File: src/rtl/status_panel_renderer.sv
// status_panel_renderer
//   Draws a status panel on top of a VGA raster. The panel has a border, a
//   temperature bar, one lamp per indicator channel and an intrusion box.
//   It also runs a three-state alarm machine (NORMAL / ALARM / ACKED).
//   Sensor inputs are snapshotted at frame start so that a frame never shows
//   a mix of old and new values.
// Ports:
//   clk_100MHz  system clock; all state changes on the rising edge
//   reset       asynchronous, active-high reset
//   p_tick      pixel enable, one clock wide
//   video_on    active-video flag, qualified by p_tick
//   x, y        current pixel coordinates
//   ind_status  2 bits per channel: 00 off, 01 ok, 10 warn, 11 fault
//   temp        temperature reading
//   temp_limit  temperature threshold
//   intrusion   intrusion sensor (level)
//   ack         operator acknowledge pulse
//   rgb         RRRRGGGGBBBB pixel colour, one pixel of latency
//   alarm       high while the alarm machine is in ALARM
module status_panel_renderer #(
    parameter int N_IND        = 8,
    parameter int X0           = 120,
    parameter int Y0           = 110,
    parameter int W            = 400,
    parameter int H            = 260,
    parameter int BORDER       = 3,
    parameter int BLINK_FRAMES = 30
) (
    input  logic               clk_100MHz,
    input  logic               reset,
    input  logic               p_tick,
    input  logic               video_on,
    input  logic [9:0]         x,
    input  logic [9:0]         y,
    input  logic [2*N_IND-1:0] ind_status,
    input  logic [7:0]         temp,
    input  logic [7:0]         temp_limit,
    input  logic               intrusion,
    input  logic               ack,
    output logic [11:0]        rgb,
    output logic               alarm
);
    typedef enum logic [1:0] {NORMAL, ALARM, ACKED} state_t;

    localparam int CNT_W = (BLINK_FRAMES > 2) ? $clog2(BLINK_FRAMES) : 1;
    localparam logic [CNT_W-1:0] CNT_MAX = CNT_W'(BLINK_FRAMES - 1);

    // Panel geometry, 11 bits wide so the sums cannot wrap
    localparam logic [10:0] PX_L   = 11'(X0);
    localparam logic [10:0] PX_R   = 11'(X0 + W - 1);
    localparam logic [10:0] PY_T   = 11'(Y0);
    localparam logic [10:0] PY_B   = 11'(Y0 + H - 1);
    localparam logic [10:0] BX_L   = 11'(X0 + BORDER);
    localparam logic [10:0] BX_R   = 11'(X0 + W - 1 - BORDER);
    localparam logic [10:0] BY_T   = 11'(Y0 + BORDER);
    localparam logic [10:0] BY_B   = 11'(Y0 + H - 1 - BORDER);
    localparam logic [10:0] XB     = 11'(X0 + (W - 256) / 2);
    localparam logic [10:0] XB_R   = 11'(X0 + (W - 256) / 2 + 255);
    localparam logic [10:0] BAR_T  = 11'(Y0 + 100);
    localparam logic [10:0] BAR_B  = 11'(Y0 + 115);
    localparam logic [10:0] IND_T  = 11'(Y0 + H - 35);
    localparam logic [10:0] IND_B  = 11'(Y0 + H - 21);
    localparam logic [10:0] BOX_L  = 11'(X0 + W - 80);
    localparam logic [10:0] BOX_R  = 11'(X0 + W - 31);
    localparam logic [10:0] BOX_T  = 11'(Y0 + 40);
    localparam logic [10:0] BOX_B  = 11'(Y0 + 79);

    logic [2*N_IND-1:0] ind_q, ind_d;
    logic [7:0]         temp_q, temp_d;
    logic               intr_q, intr_d;
    logic [CNT_W-1:0]   frame_cnt_q, frame_cnt_d;
    logic               blink_q, blink_d;
    logic               eval_q, eval_d;
    logic [11:0]        rgb_reg_q, rgb_reg_d;
    logic               video_on_d_q, video_on_d_d;
    state_t             state_q;
    logic               alarm_q;

    logic        fs;
    logic        cond;
    logic        any_fault;
    logic [10:0] xe, ye, off;
    logic        ind_hit;
    logic [1:0]  ind_code;
    logic [11:0] border_col;
    logic [11:0] pix;

    assign fs = p_tick && (x == 10'd0) && (y == 10'd0);

    // Frame-start snapshot and blink timing
    always_comb begin
        ind_d       = ind_q;
        temp_d      = temp_q;
        intr_d      = intr_q;
        frame_cnt_d = frame_cnt_q;
        blink_d     = blink_q;
        eval_d      = fs;
        if (fs) begin
            ind_d  = ind_status;
            temp_d = temp;
            intr_d = intrusion;
            if (frame_cnt_q == CNT_MAX) begin
                frame_cnt_d = '0;
                blink_d     = ~blink_q;
            end else begin
                frame_cnt_d = frame_cnt_q + 1'b1;
            end
        end
    end

    always_comb begin
        any_fault = 1'b0;
        for (int unsigned i = 0; i < N_IND; i++) begin
            if (ind_q[2*i +: 2] == 2'b11) any_fault = 1'b1;
        end
        cond = (temp_q > temp_limit) || intr_q || any_fault;
    end

    // Pixel colour, first matching region wins
    always_comb begin
        xe       = {1'b0, x};
        ye       = {1'b0, y};
        off      = xe - XB;
        ind_hit  = 1'b0;
        ind_code = 2'b00;
        for (int unsigned i = 0; i < N_IND; i++) begin
            if (xe >= 11'(X0 + 20 + 40 * i) && xe <= 11'(X0 + 49 + 40 * i)) begin
                ind_hit  = 1'b1;
                ind_code = ind_q[2*i +: 2];
            end
        end

        case (state_q)
            ALARM:   border_col = blink_q ? 12'hF00 : 12'h0F0;
            ACKED:   border_col = 12'hF00;
            default: border_col = 12'h0F0;
        endcase

        if (xe < PX_L || xe > PX_R || ye < PY_T || ye > PY_B) begin
            pix = 12'h000;
        end else if (xe < BX_L || xe > BX_R || ye < BY_T || ye > BY_B) begin
            pix = border_col;
        end else if (ye >= BAR_T && ye <= BAR_B && xe >= XB && xe <= XB_R) begin
            if (off == {3'b000, temp_limit})
                pix = 12'hFFF;
            else if (off < {3'b000, temp_q})
                pix = (temp_q > temp_limit) ? 12'hF00 : 12'h0F0;
            else
                pix = 12'h000;
        end else if (ye >= IND_T && ye <= IND_B && ind_hit) begin
            case (ind_code)
                2'b00:   pix = 12'h444;
                2'b01:   pix = 12'h0F0;
                2'b10:   pix = 12'hF80;
                default: pix = blink_q ? 12'hF00 : 12'h000;
            endcase
        end else if (ye >= BOX_T && ye <= BOX_B && xe >= BOX_L && xe <= BOX_R) begin
            pix = intr_q ? 12'hF00 : 12'h000;
        end else begin
            pix = 12'hFF0;
        end

        rgb_reg_d    = p_tick ? pix : rgb_reg_q;
        video_on_d_d = p_tick ? video_on : video_on_d_q;
    end

    always_ff @(posedge clk_100MHz or posedge reset) begin
        if (reset) begin
            ind_q        <= '0;
            temp_q       <= '0;
            intr_q       <= 1'b0;
            frame_cnt_q  <= '0;
            blink_q      <= 1'b0;
            eval_q       <= 1'b0;
            rgb_reg_q    <= '0;
            video_on_d_q <= 1'b0;
        end else begin
            ind_q        <= ind_d;
            temp_q       <= temp_d;
            intr_q       <= intr_d;
            frame_cnt_q  <= frame_cnt_d;
            blink_q      <= blink_d;
            eval_q       <= eval_d;
            rgb_reg_q    <= rgb_reg_d;
            video_on_d_q <= video_on_d_d;
        end
    end

    // Alarm machine; evaluation happens the cycle after frame start so the
    // snapshot is already in place. ack in ALARM wins over evaluation.
    always_ff @(posedge clk_100MHz or posedge reset) begin
        if (reset) begin
            state_q <= NORMAL;
            alarm_q <= 1'b0;
        end else begin
            case (state_q)
                NORMAL: if (eval_q && cond) begin
                    state_q <= ALARM;
                    alarm_q <= 1'b1;
                end
                ALARM: if (ack) begin
                    state_q <= ACKED;
                    alarm_q <= 1'b0;
                end
                ACKED: if (eval_q && !cond) begin
                    state_q <= NORMAL;
                    alarm_q <= 1'b0;
                end
                default: begin
                    state_q <= NORMAL;
                    alarm_q <= 1'b0;
                end
            endcase
        end
    end

    assign rgb   = video_on_d_q ? rgb_reg_q : 12'h000;
    assign alarm = alarm_q;

endmodule

File: config.mk
export PLATFORM = ihp-sg13g2
export DESIGN_NAME = status_panel_renderer
export DESIGN_NICKNAME = d
export VERILOG_FILES = /design/src/rtl/status_panel_renderer.sv
export SDC_FILE = /design/constraint.sdc
export NUM_CORES = 1
export LEC_CHECK = 0
export BUFFER_PORTS_ARGS = -buffer_cell sg13g2_buf_2
export CAP_MARGIN = 20
export CORE_MARGIN = 30
export CORE_UTILIZATION = 51
export DETAILED_ROUTE_END_ITERATION = 10
export GPL_TIMING_DRIVEN = 0
export HOLD_SLACK_MARGIN = 0.05
export MAX_ROUTING_LAYER = Metal4
export PLACE_DENSITY = 0.78
export SYNTH_ARGS = -nofsm -noshare
export SYNTH_HDL_FRONTEND = slang
export SYNTH_SLANG_ARGS = --single-unit
File: constraint.sdc
create_clock -name clk_100MHz -period 1.38 [get_ports clk_100MHz]
set_input_delay 0.207 -clock clk_100MHz [delete_from_list [all_inputs] [get_ports clk_100MHz]]
set_output_delay 0.207 -clock clk_100MHz [all_outputs]
set_load 0.05 [all_outputs]
==> impl_metrics.env, run 1 <==
export IMPL_drt_initial_drc_count=173
export IMPL_dpl_cell_area_um2=6450
export IMPL_gp_congestion=0.668
export IMPL_hpwlAfterDp_um=11400
export IMPL_final_layout_size_suffix_gt1_share_pct=26.0
export IMPL_design_area_um2=7290
export IMPL_hold_path_startpoint="temp[6]"
export IMPL_cp_common_cell="o21ai_1"
export IMPL_final_antenna_net_count=0
export IMPL_cts_buffers=9
export IMPL_intPower_mw=2.06
export IMPL_crit_required_ps=1490
export IMPL_relSlewSlack_pct=89.0
export IMPL_synthCells=403
export IMPL_crit_buf_inv=4
export IMPL_syn_to_final_growth_pct=26.8
export IMPL_routed_wl_um=14600
export IMPL_seq_power_share_pct=64.0
export IMPL_drv_fanout=0
export IMPL_timing_rr_end="state_q[1]"
export IMPL_antenna_found_initial=0
export IMPL_drt_vias_per_instance=6.49
export IMPL_status="finished with violations"
export IMPL_synth_cell_area_um2=5750
export IMPL_worstPathArrival_ps=1540
export IMPL_synth_simple_gate_area_share_pct=29.7
export IMPL_port_buffers=60
export IMPL_globalRoute_totalOverflow=0
export IMPL_placedCellCount=484
export IMPL_worst_path_dominant_cell_family="compound AO/OA/AOI/OAI gates"
export IMPL_grt_pass1_wl_um=22300
export IMPL_power_density_nw_per_um2=348
export IMPL_num_rows=28
export IMPL_fin_crit_sh_pct=104
export IMPL_synth_comb_area_leader="simple AND/OR/NAND/NOR gates"
export IMPL_holdPathEnd="temp_q[6]"
export IMPL_clock_sinks=42
export IMPL_synth_compound_area_share_pct=16.4
export IMPL_worstSetupStartpointType="input pin"
export IMPL_cts_buffer_depth=2
export IMPL_critPathMaxStageDelay_ps=200
export IMPL_h_tree_depth=3
export IMPL_clkTransAtPathRegs_ps=50
export IMPL_syn_area_per_cell_um2=14.3
export IMPL_max_freq_mhz=696
export IMPL_synthFlopType="dfrbpq_1"
export IMPL_swShare_pct=18.8
export IMPL_postLayoutCoreUtil_pct=65.2
export IMPL_num_io_pins=71
export IMPL_layout_min_cycle_time_ps=1440
export IMPL_nets=580
export IMPL_root_buffer="buf_4"
export IMPL_clockPowerShare_pct=21.2
export IMPL_vias=3412
export IMPL_power_leakage_nw=290
export IMPL_cp_slowest_cell="a221oi_1"
export IMPL_setup_ws_ps=-57.4
export IMPL_die_y_um=166
export IMPL_grt_use_total_pct=9.53
export IMPL_grt_max_degree=9
export IMPL_regArea_um2=2060
export IMPL_fillers=574
export IMPL_synth_xor_area_share_pct=3.03
export IMPL_die_w_um=166
export IMPL_synth_cell_types=33
export IMPL_setup_viol=8
export IMPL_ys_ff_latch=42
export IMPL_clk_insertion_delay_late_ps=230
export IMPL_yosysSeqAreaShare_pct=35.8
export IMPL_reg2regPathDepth=9
export IMPL_ys_warnings_count=1
export IMPL_vdd_drop_max_v=0.00594
export IMPL_critPathCaptureType="flop"
export IMPL_start_util_pct=51.5
export IMPL_firstDrtPassIters=4
export IMPL_syn_nets=461
export IMPL_synth_top_area_share_pct=35.8
export IMPL_worstPathCellList="buf_16 > buf_16 > a21oi_2 > buf_1 > nand2b_1 > o21ai_1 > buf_2 > nand3_1 > nand3_1 > o21ai_1 > a221oi_1 > nor4_2 > o21ai_1"
export IMPL_core_um2=11200
export IMPL_diodes=0
export IMPL_power_mw=2.54
export IMPL_grt_pass1_vias=3356
export IMPL_crit_type="input pin to flop"
export IMPL_wl_per_cell_um=27.7
export IMPL_multiInputGateArea_um2=3340
export IMPL_crit_fanout=5
export IMPL_r2r_start="temp_q[1]"
export IMPL_hold_class="input pin to flop"
export IMPL_rsz0062_at_grt="true"
export IMPL_nWellTaps=0
export IMPL_fin_cells=526
export IMPL_synthMuxAreaShare_pct=6.63
export IMPL_cap_violations=0
export IMPL_hold_violations=0
export IMPL_drc=0
export IMPL_worstMarginPinSlew_ps=276
export IMPL_synthTopCellsByArea="dfrbpq_1 (36%), mux2_1 (6.6%), o21ai_1 (6.2%), nand2_1 (4.2%), nor2_1 (3.3%)"
export IMPL_p_sw_mw=0.478
export IMPL_final_max_slew_violation_count=0
export IMPL_rrSetupSlack_ps=-40
export IMPL_hold_depth=3
export IMPL_skew_ps=5.11
export IMPL_synth_top_area_cell="dfrbpq_1"
export IMPL_cts_tree="done"
export IMPL_pwr_share_comb_pct=14.8
export IMPL_die_area_um2=27600
export IMPL_violations="setup timing"
==> synth_stat cells (2+ instances only) <==
cell type	n
and2_1	18
o21ai_1	39
nand3_1	19
mux2_1	21
a221oi_1	9
inv_1	23
and4_1	2
nand2_1	33
nand3b_1	4
nand2b_1	19
nor3_1	18
a22oi_1	12
nor2_1	26
xnor2_1	5
a21oi_2	3
a21o_1	9
or2_1	4
buf_1	11
buf_8	5
buf_2	8
buf_4	6
a21oi_1	19
nor2b_1	11
dfrbpq_1	42
nor4_1	6
and3_1	3
nand4_1	11
or3_1	3
xor2_1	7
nor4_2	4
==> state kept, by name, summed over array words and instances (netlist names) <==
| signal | cells |
|---|---|
| state_q | 2 |
| rgb_reg_q | 7 |
| video_on_d_q | 1 |
| frame_cnt_q | 5 |
| ind_q | 16 |
| intr_q | 1 |
| blink_q | 1 |
| eval_q | 1 |
| temp_q | 8 |
==> cells in the final DEF (no fill, tap or decap), types with 18 or more instances in the layout <==
master,Yosys,final
and2_1,18,18
buf_1,11,43
buf_2,8,64
buf_8,5,22
dfrbpq_1,42,39
inv_1,23,29
mux2_1,21,21
nand2_1,33,32
nand3_1,19,19
nor2_1,26,24
o21ai_1,39,39
==> layer usage <==
layer,share of wire [%],GRT usage (%),wire length [um],up-vias
Metal1,-,-,-,1690
Metal2,51,17.4,7380,1571
Metal3,43,10.7,6310,151
Metal4,6.1,0.143,889,0
Metal5,0,-,0,-
==> cells by family after synthesis <==
group / after synthesis
AOI/OAI and AO/OA: 91
buffers and inverters: 53
muxes: 21
xor gates and xnor gates: 12
DFF: 42
and+or+nand+nor: 184
==> final cells by class <==
class / count / share of cell area [%]
clock inverter: 6 / 0.448
inverter: 23 / 1.72
multi-input combinational: 308 / 45.8
timing repair buffer: 108 / 15.9
sequential: 42 / 28.3
clock buffer: 9 / 1.79
buffer: 30 / 6.05
==> per-stage QoR <==
stage	setup slack, ps	TNS, ps	hold slack [ps]
2_1_floorplan	-56.2	-96.5	236
3_3_place_gp	-270	-8660	249
3_5_place_dp	-653	-17750	254
4_1_cts	-31.9	-82.8	120
5_1_grt	-157	-1010	112
6_report	-57.4	-266	134
==> worst register-to-register path, stage by stage (launching register included) <==
cell      delay (ps)
dfrbpq_2         190
nand2b_1          80
a221oi_1         170
o21ai_1           90
a21o_1           120
a221oi_1         150
nand2b_2         140
nand4_1          180
o21ai_1          130
nand2_1           60
==> how the worst max path moves through the flow <==
stage	start	to	slack, ps	cells past startpoint
6_report	x[9]	rgb_reg_q[10]	-60	13
5_1_grt	temp_q[1]	state_q[1]	-160	9
4_1_cts	temp_q[1]	state_q[1]	-30	9
3_5_place_dp	x[4]	ind_q[3]	-650	12
3_3_place_gp	x[6]	rgb_reg_q[7]	-270	10
2_1_floorplan	x[1]	rgb_reg_q[9]	-60	11
==> power by group through the flow <==
stage               Clock [mW]  Sequential (mW)  Combinational [mW]
finish                   0.537             1.63               0.376
global route             0.603             1.62               0.405
global placement             0             1.65               0.288
detailed placement           0             1.65               0.305
floorplan                    0             1.65               0.192
CTS                      0.552             1.62               0.343
==> what timing repair did <==
| item | 4_1_cts | 5_1_grt |
|---|---|---|
| pin swaps | 19 | 13 |
| cloned | 0 | 0 |
| setup endpoints to repair | 36 | 23 |
| hold buffers | 0 | 0 |
| setup buffers | 17 | 11 |
| gates resized for setup | 49 | 19 |
Power figures use the tool's default switching activity.
==> run 2: changes to the inputs <==
Settings changed: GPL_TIMING_DRIVEN 0 to not set.
==> impl_metrics.env, run 2 (synthesized netlist as in run 1, its figures left out) <==
export IMPL_routed_wl_um=13700
export IMPL_hold_path_startpoint="temp[6]"
export IMPL_timing_rr_end="state_q[1]"
export IMPL_rsz0062_at_grt="true"
export IMPL_grt_use_metal4_pct=0.589
export IMPL_worstMarginPinSlew_ps=287
export IMPL_worstSetupStartpointType="flop"
export IMPL_firstDrtPassIters=4
export IMPL_rrSetupSlack_ps=-60
export IMPL_root_buffer="buf_4"
export IMPL_power_leakage_nw=285
export IMPL_final_max_slew_violation_count=0
export IMPL_power_density_nw_per_um2=343
export IMPL_grt_max_degree=9
export IMPL_die_y_um=166
export IMPL_die_area_um2=27600
export IMPL_num_io_pins=71
export IMPL_globalRoute_totalOverflow=0
export IMPL_critPathCaptureType="flop"
export IMPL_max_freq_mhz=697
export IMPL_die_w_um=166
export IMPL_cap_violations=0
export IMPL_reg_largest_list="ind_q: 16 flops, temp_q: 8 flops, rgb_reg_q: 7 flops"
export IMPL_skew_ps=4.63
export IMPL_status="finished with violations"
export IMPL_cts_buffer_depth=2
export IMPL_core_um2=11200
export IMPL_clkTransAtPathRegs_ps=40
export IMPL_vias=3476
export IMPL_power_mw=2.50
export IMPL_start_util_pct=51.5
export IMPL_relSlewSlack_pct=88.5
export IMPL_grt_pass1_vias=3439
export IMPL_wl_metal4_um=908
export IMPL_placedCellCount=554
export IMPL_largest_register_ffs=16
export IMPL_nWellTaps=0
export IMPL_r2r_start="temp_q[1]"
export IMPL_h_tree_depth=3
export IMPL_preCtsSetupSlack_ps=-236
export IMPL_syn_to_final_growth_pct=26.8
export IMPL_reg2regPathDepth=9
export IMPL_fillers=595
export IMPL_drt_vias_per_instance=6.09
export IMPL_layout_min_cycle_time_ps=1440
export IMPL_hold_violations=0
export IMPL_setup_ws_ps=-55.3
export IMPL_cts_tree="done"
export IMPL_diodes=0
export IMPL_crit_type="flop to flop"
export IMPL_layout_common_cells="buf_2 (85), buf_1 (84), dfrbpq_1 (40), o21ai_1 (39), nand2_1 (33)"
export IMPL_setup_viol=6
export IMPL_antenna_found_initial=0
export IMPL_gp_congestion=0.674
export IMPL_num_rows=28
export IMPL_holdBufCountCts=0
export IMPL_clock_sinks=42
export IMPL_wl_per_cell_um=24.1
export IMPL_vdd_drop_max_v=0.00703
export IMPL_hpwlAfterDp_um=11700
export IMPL_grt_use_total_pct=9.27
export IMPL_top_register="ind_q"
export IMPL_holdPathEnd="temp_q[6]"
export IMPL_fin_crit_sh_pct=104
export IMPL_drc=0
export IMPL_final_antenna_net_count=0
export IMPL_grtUsagemetal2_pct=16.6
export IMPL_crit_fanout=3
export IMPL_crit_required_ps=1490
export IMPL_final_layout_size_suffix_gt1_share_pct=22.2
export IMPL_worstPathArrival_ps=1540
export IMPL_cts_buffers=9
export IMPL_hold_class="input pin to flop"
export IMPL_nets=625
export IMPL_grt_pass1_wl_um=21600
export IMPL_violations="setup timing"
export IMPL_hold_depth=3
export IMPL_drt_initial_drc_count=229
export IMPL_wl_metal3_um=6010
export IMPL_port_buffers=70
export IMPL_hold_worst_slack_ps=136
export IMPL_fin_cells=571
export IMPL_metal2_length_um=6830
export IMPL_grt_use_metal3_pct=10.3
export IMPL_clk_insertion_delay_late_ps=230
export IMPL_layout_commonest_cell="buf_2"
export IMPL_busiest_layer="Metal2"
export IMPL_drv_fanout=0
export IMPL_postLayoutCoreUtil_pct=65.2
[run 2: cell types whose count changed in the layout (fill, tap and decap cells not counted), moves of 5 or more]
cell,delta
nor3_1,+5
buf_4,-5
buf_1,+41
nor3_2,-5
buf_8,-10
buf_2,+21
[run 2: final cells by class]
type | instances | area [um2] | share of cell area (%)
clock buffer | 9 | 131 | 1.79
clock inverter | 6 | 32.7 | 0.448
inverter | 23 | 127 | 1.74
multi-input combinational | 308 | 3250 | 44.5
sequential | 42 | 2060 | 28.3
timing repair buffer | 183 | 1690 | 23.2
[run 2: timing repair]
| item | 4_1_cts | 5_1_grt |
|---|---|---|
| gates cloned | 0 | 0 |
| endpoints found under the setup margin | 7 | 10 |
| pin swaps | 6 | 10 |
| setup buffers | 0 | 2 |
| resized for setup | 3 | 15 |
[run 2: metrics by stage]
step	cell area [um2]	setup TNS [ps]
5_1_grt	7290	-976
2_1_floorplan	5750	-96.5
6_report	7290	-165
3_5_place_dp	7000	-4520
3_3_place_gp	7000	-4010
4_1_cts	7180	-210
[run 2: worst max path at each step]
| stage | slack (ps) | cells past startpoint | startpoint | to |
|---|---|---|---|---|
| after global routing | -170 | 9 | temp_q[1] | state_q[1] |
| after detailed placement | -240 | 11 | x[3] | rgb_reg_q[7] |
| final | -60 | 9 | temp_q[1] | state_q[1] |
| after global placement | -180 | 10 | x[7] | rgb_reg_q[7] |
| after floorplan | -60 | 11 | x[1] | rgb_reg_q[9] |
| after CTS | -60 | 9 | temp_q[1] | state_q[1] |
[run 2: metal layers]
metal | share of wire [%] | vias up
Metal5 | 0 | -
Metal4 | 6.6 | 0
Metal3 | 44 | 139
Metal2 | 50 | 1554
Metal1 | - | 1783
[run 2: report_power, final]
group | internal, mW | total (mW) | switching, mW
Sequential | 1.62 | 1.63 | 0.00479
Combinational | 0.170 | 0.353 | 0.183
Clock | 0.252 | 0.521 | 0.268
[run 2: critical path, cell delays in order (launching register included)]
cell,delay (ps)
dfrbpq_2,190
nand2b_1,80
a221oi_1,190
o21ai_1,100
a21o_1,130
a221oi_1,120
nand2b_2,140
nand4_1,160
o21ai_1,140
nand2_1,60
==> run 3: changes to the inputs <==
Settings changed: SKIP_LAST_GASP set to 1.
==> impl_metrics.env, run 3 (synthesized netlist as in run 1, its figures left out) <==
export IMPL_status="finished with violations"
export IMPL_violations="setup timing"
export IMPL_top_register="ind_q"
export IMPL_nWellTaps=0
export IMPL_rrSetupSlack_ps=-60
export IMPL_setup_ws_ps=-56.9
export IMPL_drt_initial_drc_count=212
export IMPL_wl_per_cell_um=24.0
export IMPL_diodes=0
export IMPL_timing_rr_end="state_q[1]"
export IMPL_final_antenna_net_count=0
export IMPL_clkTransAtPathRegs_ps=40
export IMPL_root_buffer="buf_4"
export IMPL_worst_path_dominant_cell_family="compound AO/OA/AOI/OAI gates"
export IMPL_crit_buf_inv=0
export IMPL_syn_to_final_growth_pct=25.6
export IMPL_metal2_length_um=6990
export IMPL_max_freq_mhz=696
export IMPL_gp_congestion=0.674
export IMPL_layout_common_cells="buf_2 (87), buf_1 (87), dfrbpq_1 (40), o21ai_1 (39), nand2_1 (33)"
export IMPL_reg2regPathDepth=9
export IMPL_final_layout_size_suffix_gt1_share_pct=21.7
export IMPL_num_rows=28
export IMPL_globalRoute_totalOverflow=0
export IMPL_hold_class="input pin to flop"
export IMPL_worstSetupStartpointType="flop"
export IMPL_num_io_pins=71
export IMPL_vdd_drop_max_v=0.00704
export IMPL_power_leakage_nw=287
export IMPL_hold_worst_slack_ps=131
export IMPL_cp_slowest_cell="dfrbpq_2"
export IMPL_nets=625
export IMPL_wl_metal3_um=6000
export IMPL_drt_vias_per_instance=6.09
export IMPL_wl_metal4_um=739
export IMPL_hold_depth=3
export IMPL_postLayoutCoreUtil_pct=64.6
export IMPL_crit_fanout=3
export IMPL_start_util_pct=51.5
export IMPL_worstPathArrival_ps=1550
export IMPL_hold_path_startpoint="temp[5]"
export IMPL_crit_required_ps=1490
export IMPL_drc=0
export IMPL_setup_tns_ps=-159
export IMPL_routed_wl_um=13700
export IMPL_grt_pass1_vias=3439
export IMPL_hold_violations=0
export IMPL_grt_use_total_pct=9.27
export IMPL_fin_crit_sh_pct=104
export IMPL_cts_buffer_depth=2
export IMPL_firstDrtPassIters=5
export IMPL_setup_viol=6
export IMPL_holdPathEnd="temp_q[5]"
export IMPL_holdBufCountCts=0
export IMPL_largest_register_ffs=16
export IMPL_grt_pass1_wl_um=21600
export IMPL_h_tree_depth=3
export IMPL_drv_fanout=0
export IMPL_die_area_um2=27600
export IMPL_grt_max_degree=9
export IMPL_skew_ps=4.56
export IMPL_final_max_slew_violation_count=0
export IMPL_worstPathCellList="nand2b_1 > a221oi_1 > o21ai_1 > a21o_1 > a221oi_1 > nand2b_2 > nand4_1 > o21ai_1 > nand2_1"
export IMPL_die_y_um=166
export IMPL_crit_type="flop to flop"
export IMPL_port_buffers=70
export IMPL_power_density_nw_per_um2=346
export IMPL_clk_insertion_delay_late_ps=230
export IMPL_core_um2=11200
export IMPL_relSlewSlack_pct=89.1
export IMPL_critPathCaptureType="flop"
export IMPL_cts_buffers=9
export IMPL_cts_tree="done"
export IMPL_die_w_um=166
export IMPL_reg_largest_list="ind_q: 16 flops, temp_q: 8 flops, rgb_reg_q: 7 flops"
export IMPL_antenna_found_initial=0
export IMPL_cap_violations=0
export IMPL_critPathMaxStageDelay_ps=190
export IMPL_rsz0062_at_grt="true"
export IMPL_worstMarginPinSlew_ps=272
export IMPL_clock_sinks=42
export IMPL_r2r_start="temp_q[1]"
export IMPL_vias=3475
export IMPL_hpwlAfterDp_um=11700
export IMPL_layout_min_cycle_time_ps=1440
## run 3: cell count changes in the layout (fill, tap and decap cells not counted)
cell and change:
buf_2 +2, buf_4 -1, buf_8 -4, buf_1 +3
## run 3: where the power goes
group	total, mW	switching (mW)	internal [mW]
registers	1.63	0.00479	1.62
logic	0.344	0.183	0.161
clock network	0.524	0.272	0.252
## run 3: how the worst max path moves through the flow
stage | startpoint | to | slack (ps) | depth (start not counted)
after floorplan | x[1] | rgb_reg_q[9] | -60 | 11
after global placement | x[7] | rgb_reg_q[7] | -180 | 10
after detailed placement | x[3] | rgb_reg_q[7] | -240 | 11
after CTS | temp_q[1] | state_q[1] | -60 | 9
after global routing | temp_q[1] | state_q[1] | -170 | 9
final | temp_q[1] | state_q[1] | -60 | 9
## run 3: final cells by class
type,count,area (um2)
multi-input combinational,308,3250
clock buffer,9,131
sequential,42,2060
inverter,23,127
fill,599,3950
timing repair buffer,183,1620
clock inverter,6,32.7
## run 3: what timing repair did
action	CTS	global route
endpoints found under the setup margin	7	10
pin swaps	6	9
setup buffers	0	2
gates resized for setup	3	7
## run 3: metal layers
| layer | up-vias | part of all wire (%) | track usage [%] |
|---|---|---|---|
| Metal5 | - | 0 | - |
| Metal4 | 0 | 5.4 | 0.589 |
| Metal3 | 124 | 44 | 10.3 |
| Metal2 | 1567 | 51 | 16.6 |
| Metal1 | 1784 | - | - |
## run 3: worst reg2reg max path, stage by stage, from the launching register on
cell and delay [ps]:
dfrbpq_2 190, nand2b_1 80, a221oi_1 190, o21ai_1 100, a21o_1 130, a221oi_1 120, nand2b_2 140, nand4_1 160
o21ai_1 140, nand2_1 60
## run 3: per-stage QoR
step                      total power [mW]  cell area [um2]  setup slack (ps)  std cells
after CTS                             2.50             7180             -60.7        569
after global routing                  2.59             7220              -166        571
final                                 2.50             7220             -56.9        571
after global placement                1.98             7000              -184        554
after detailed placement              1.99             7000              -236        554
after floorplan                       1.84             5750             -56.2        403
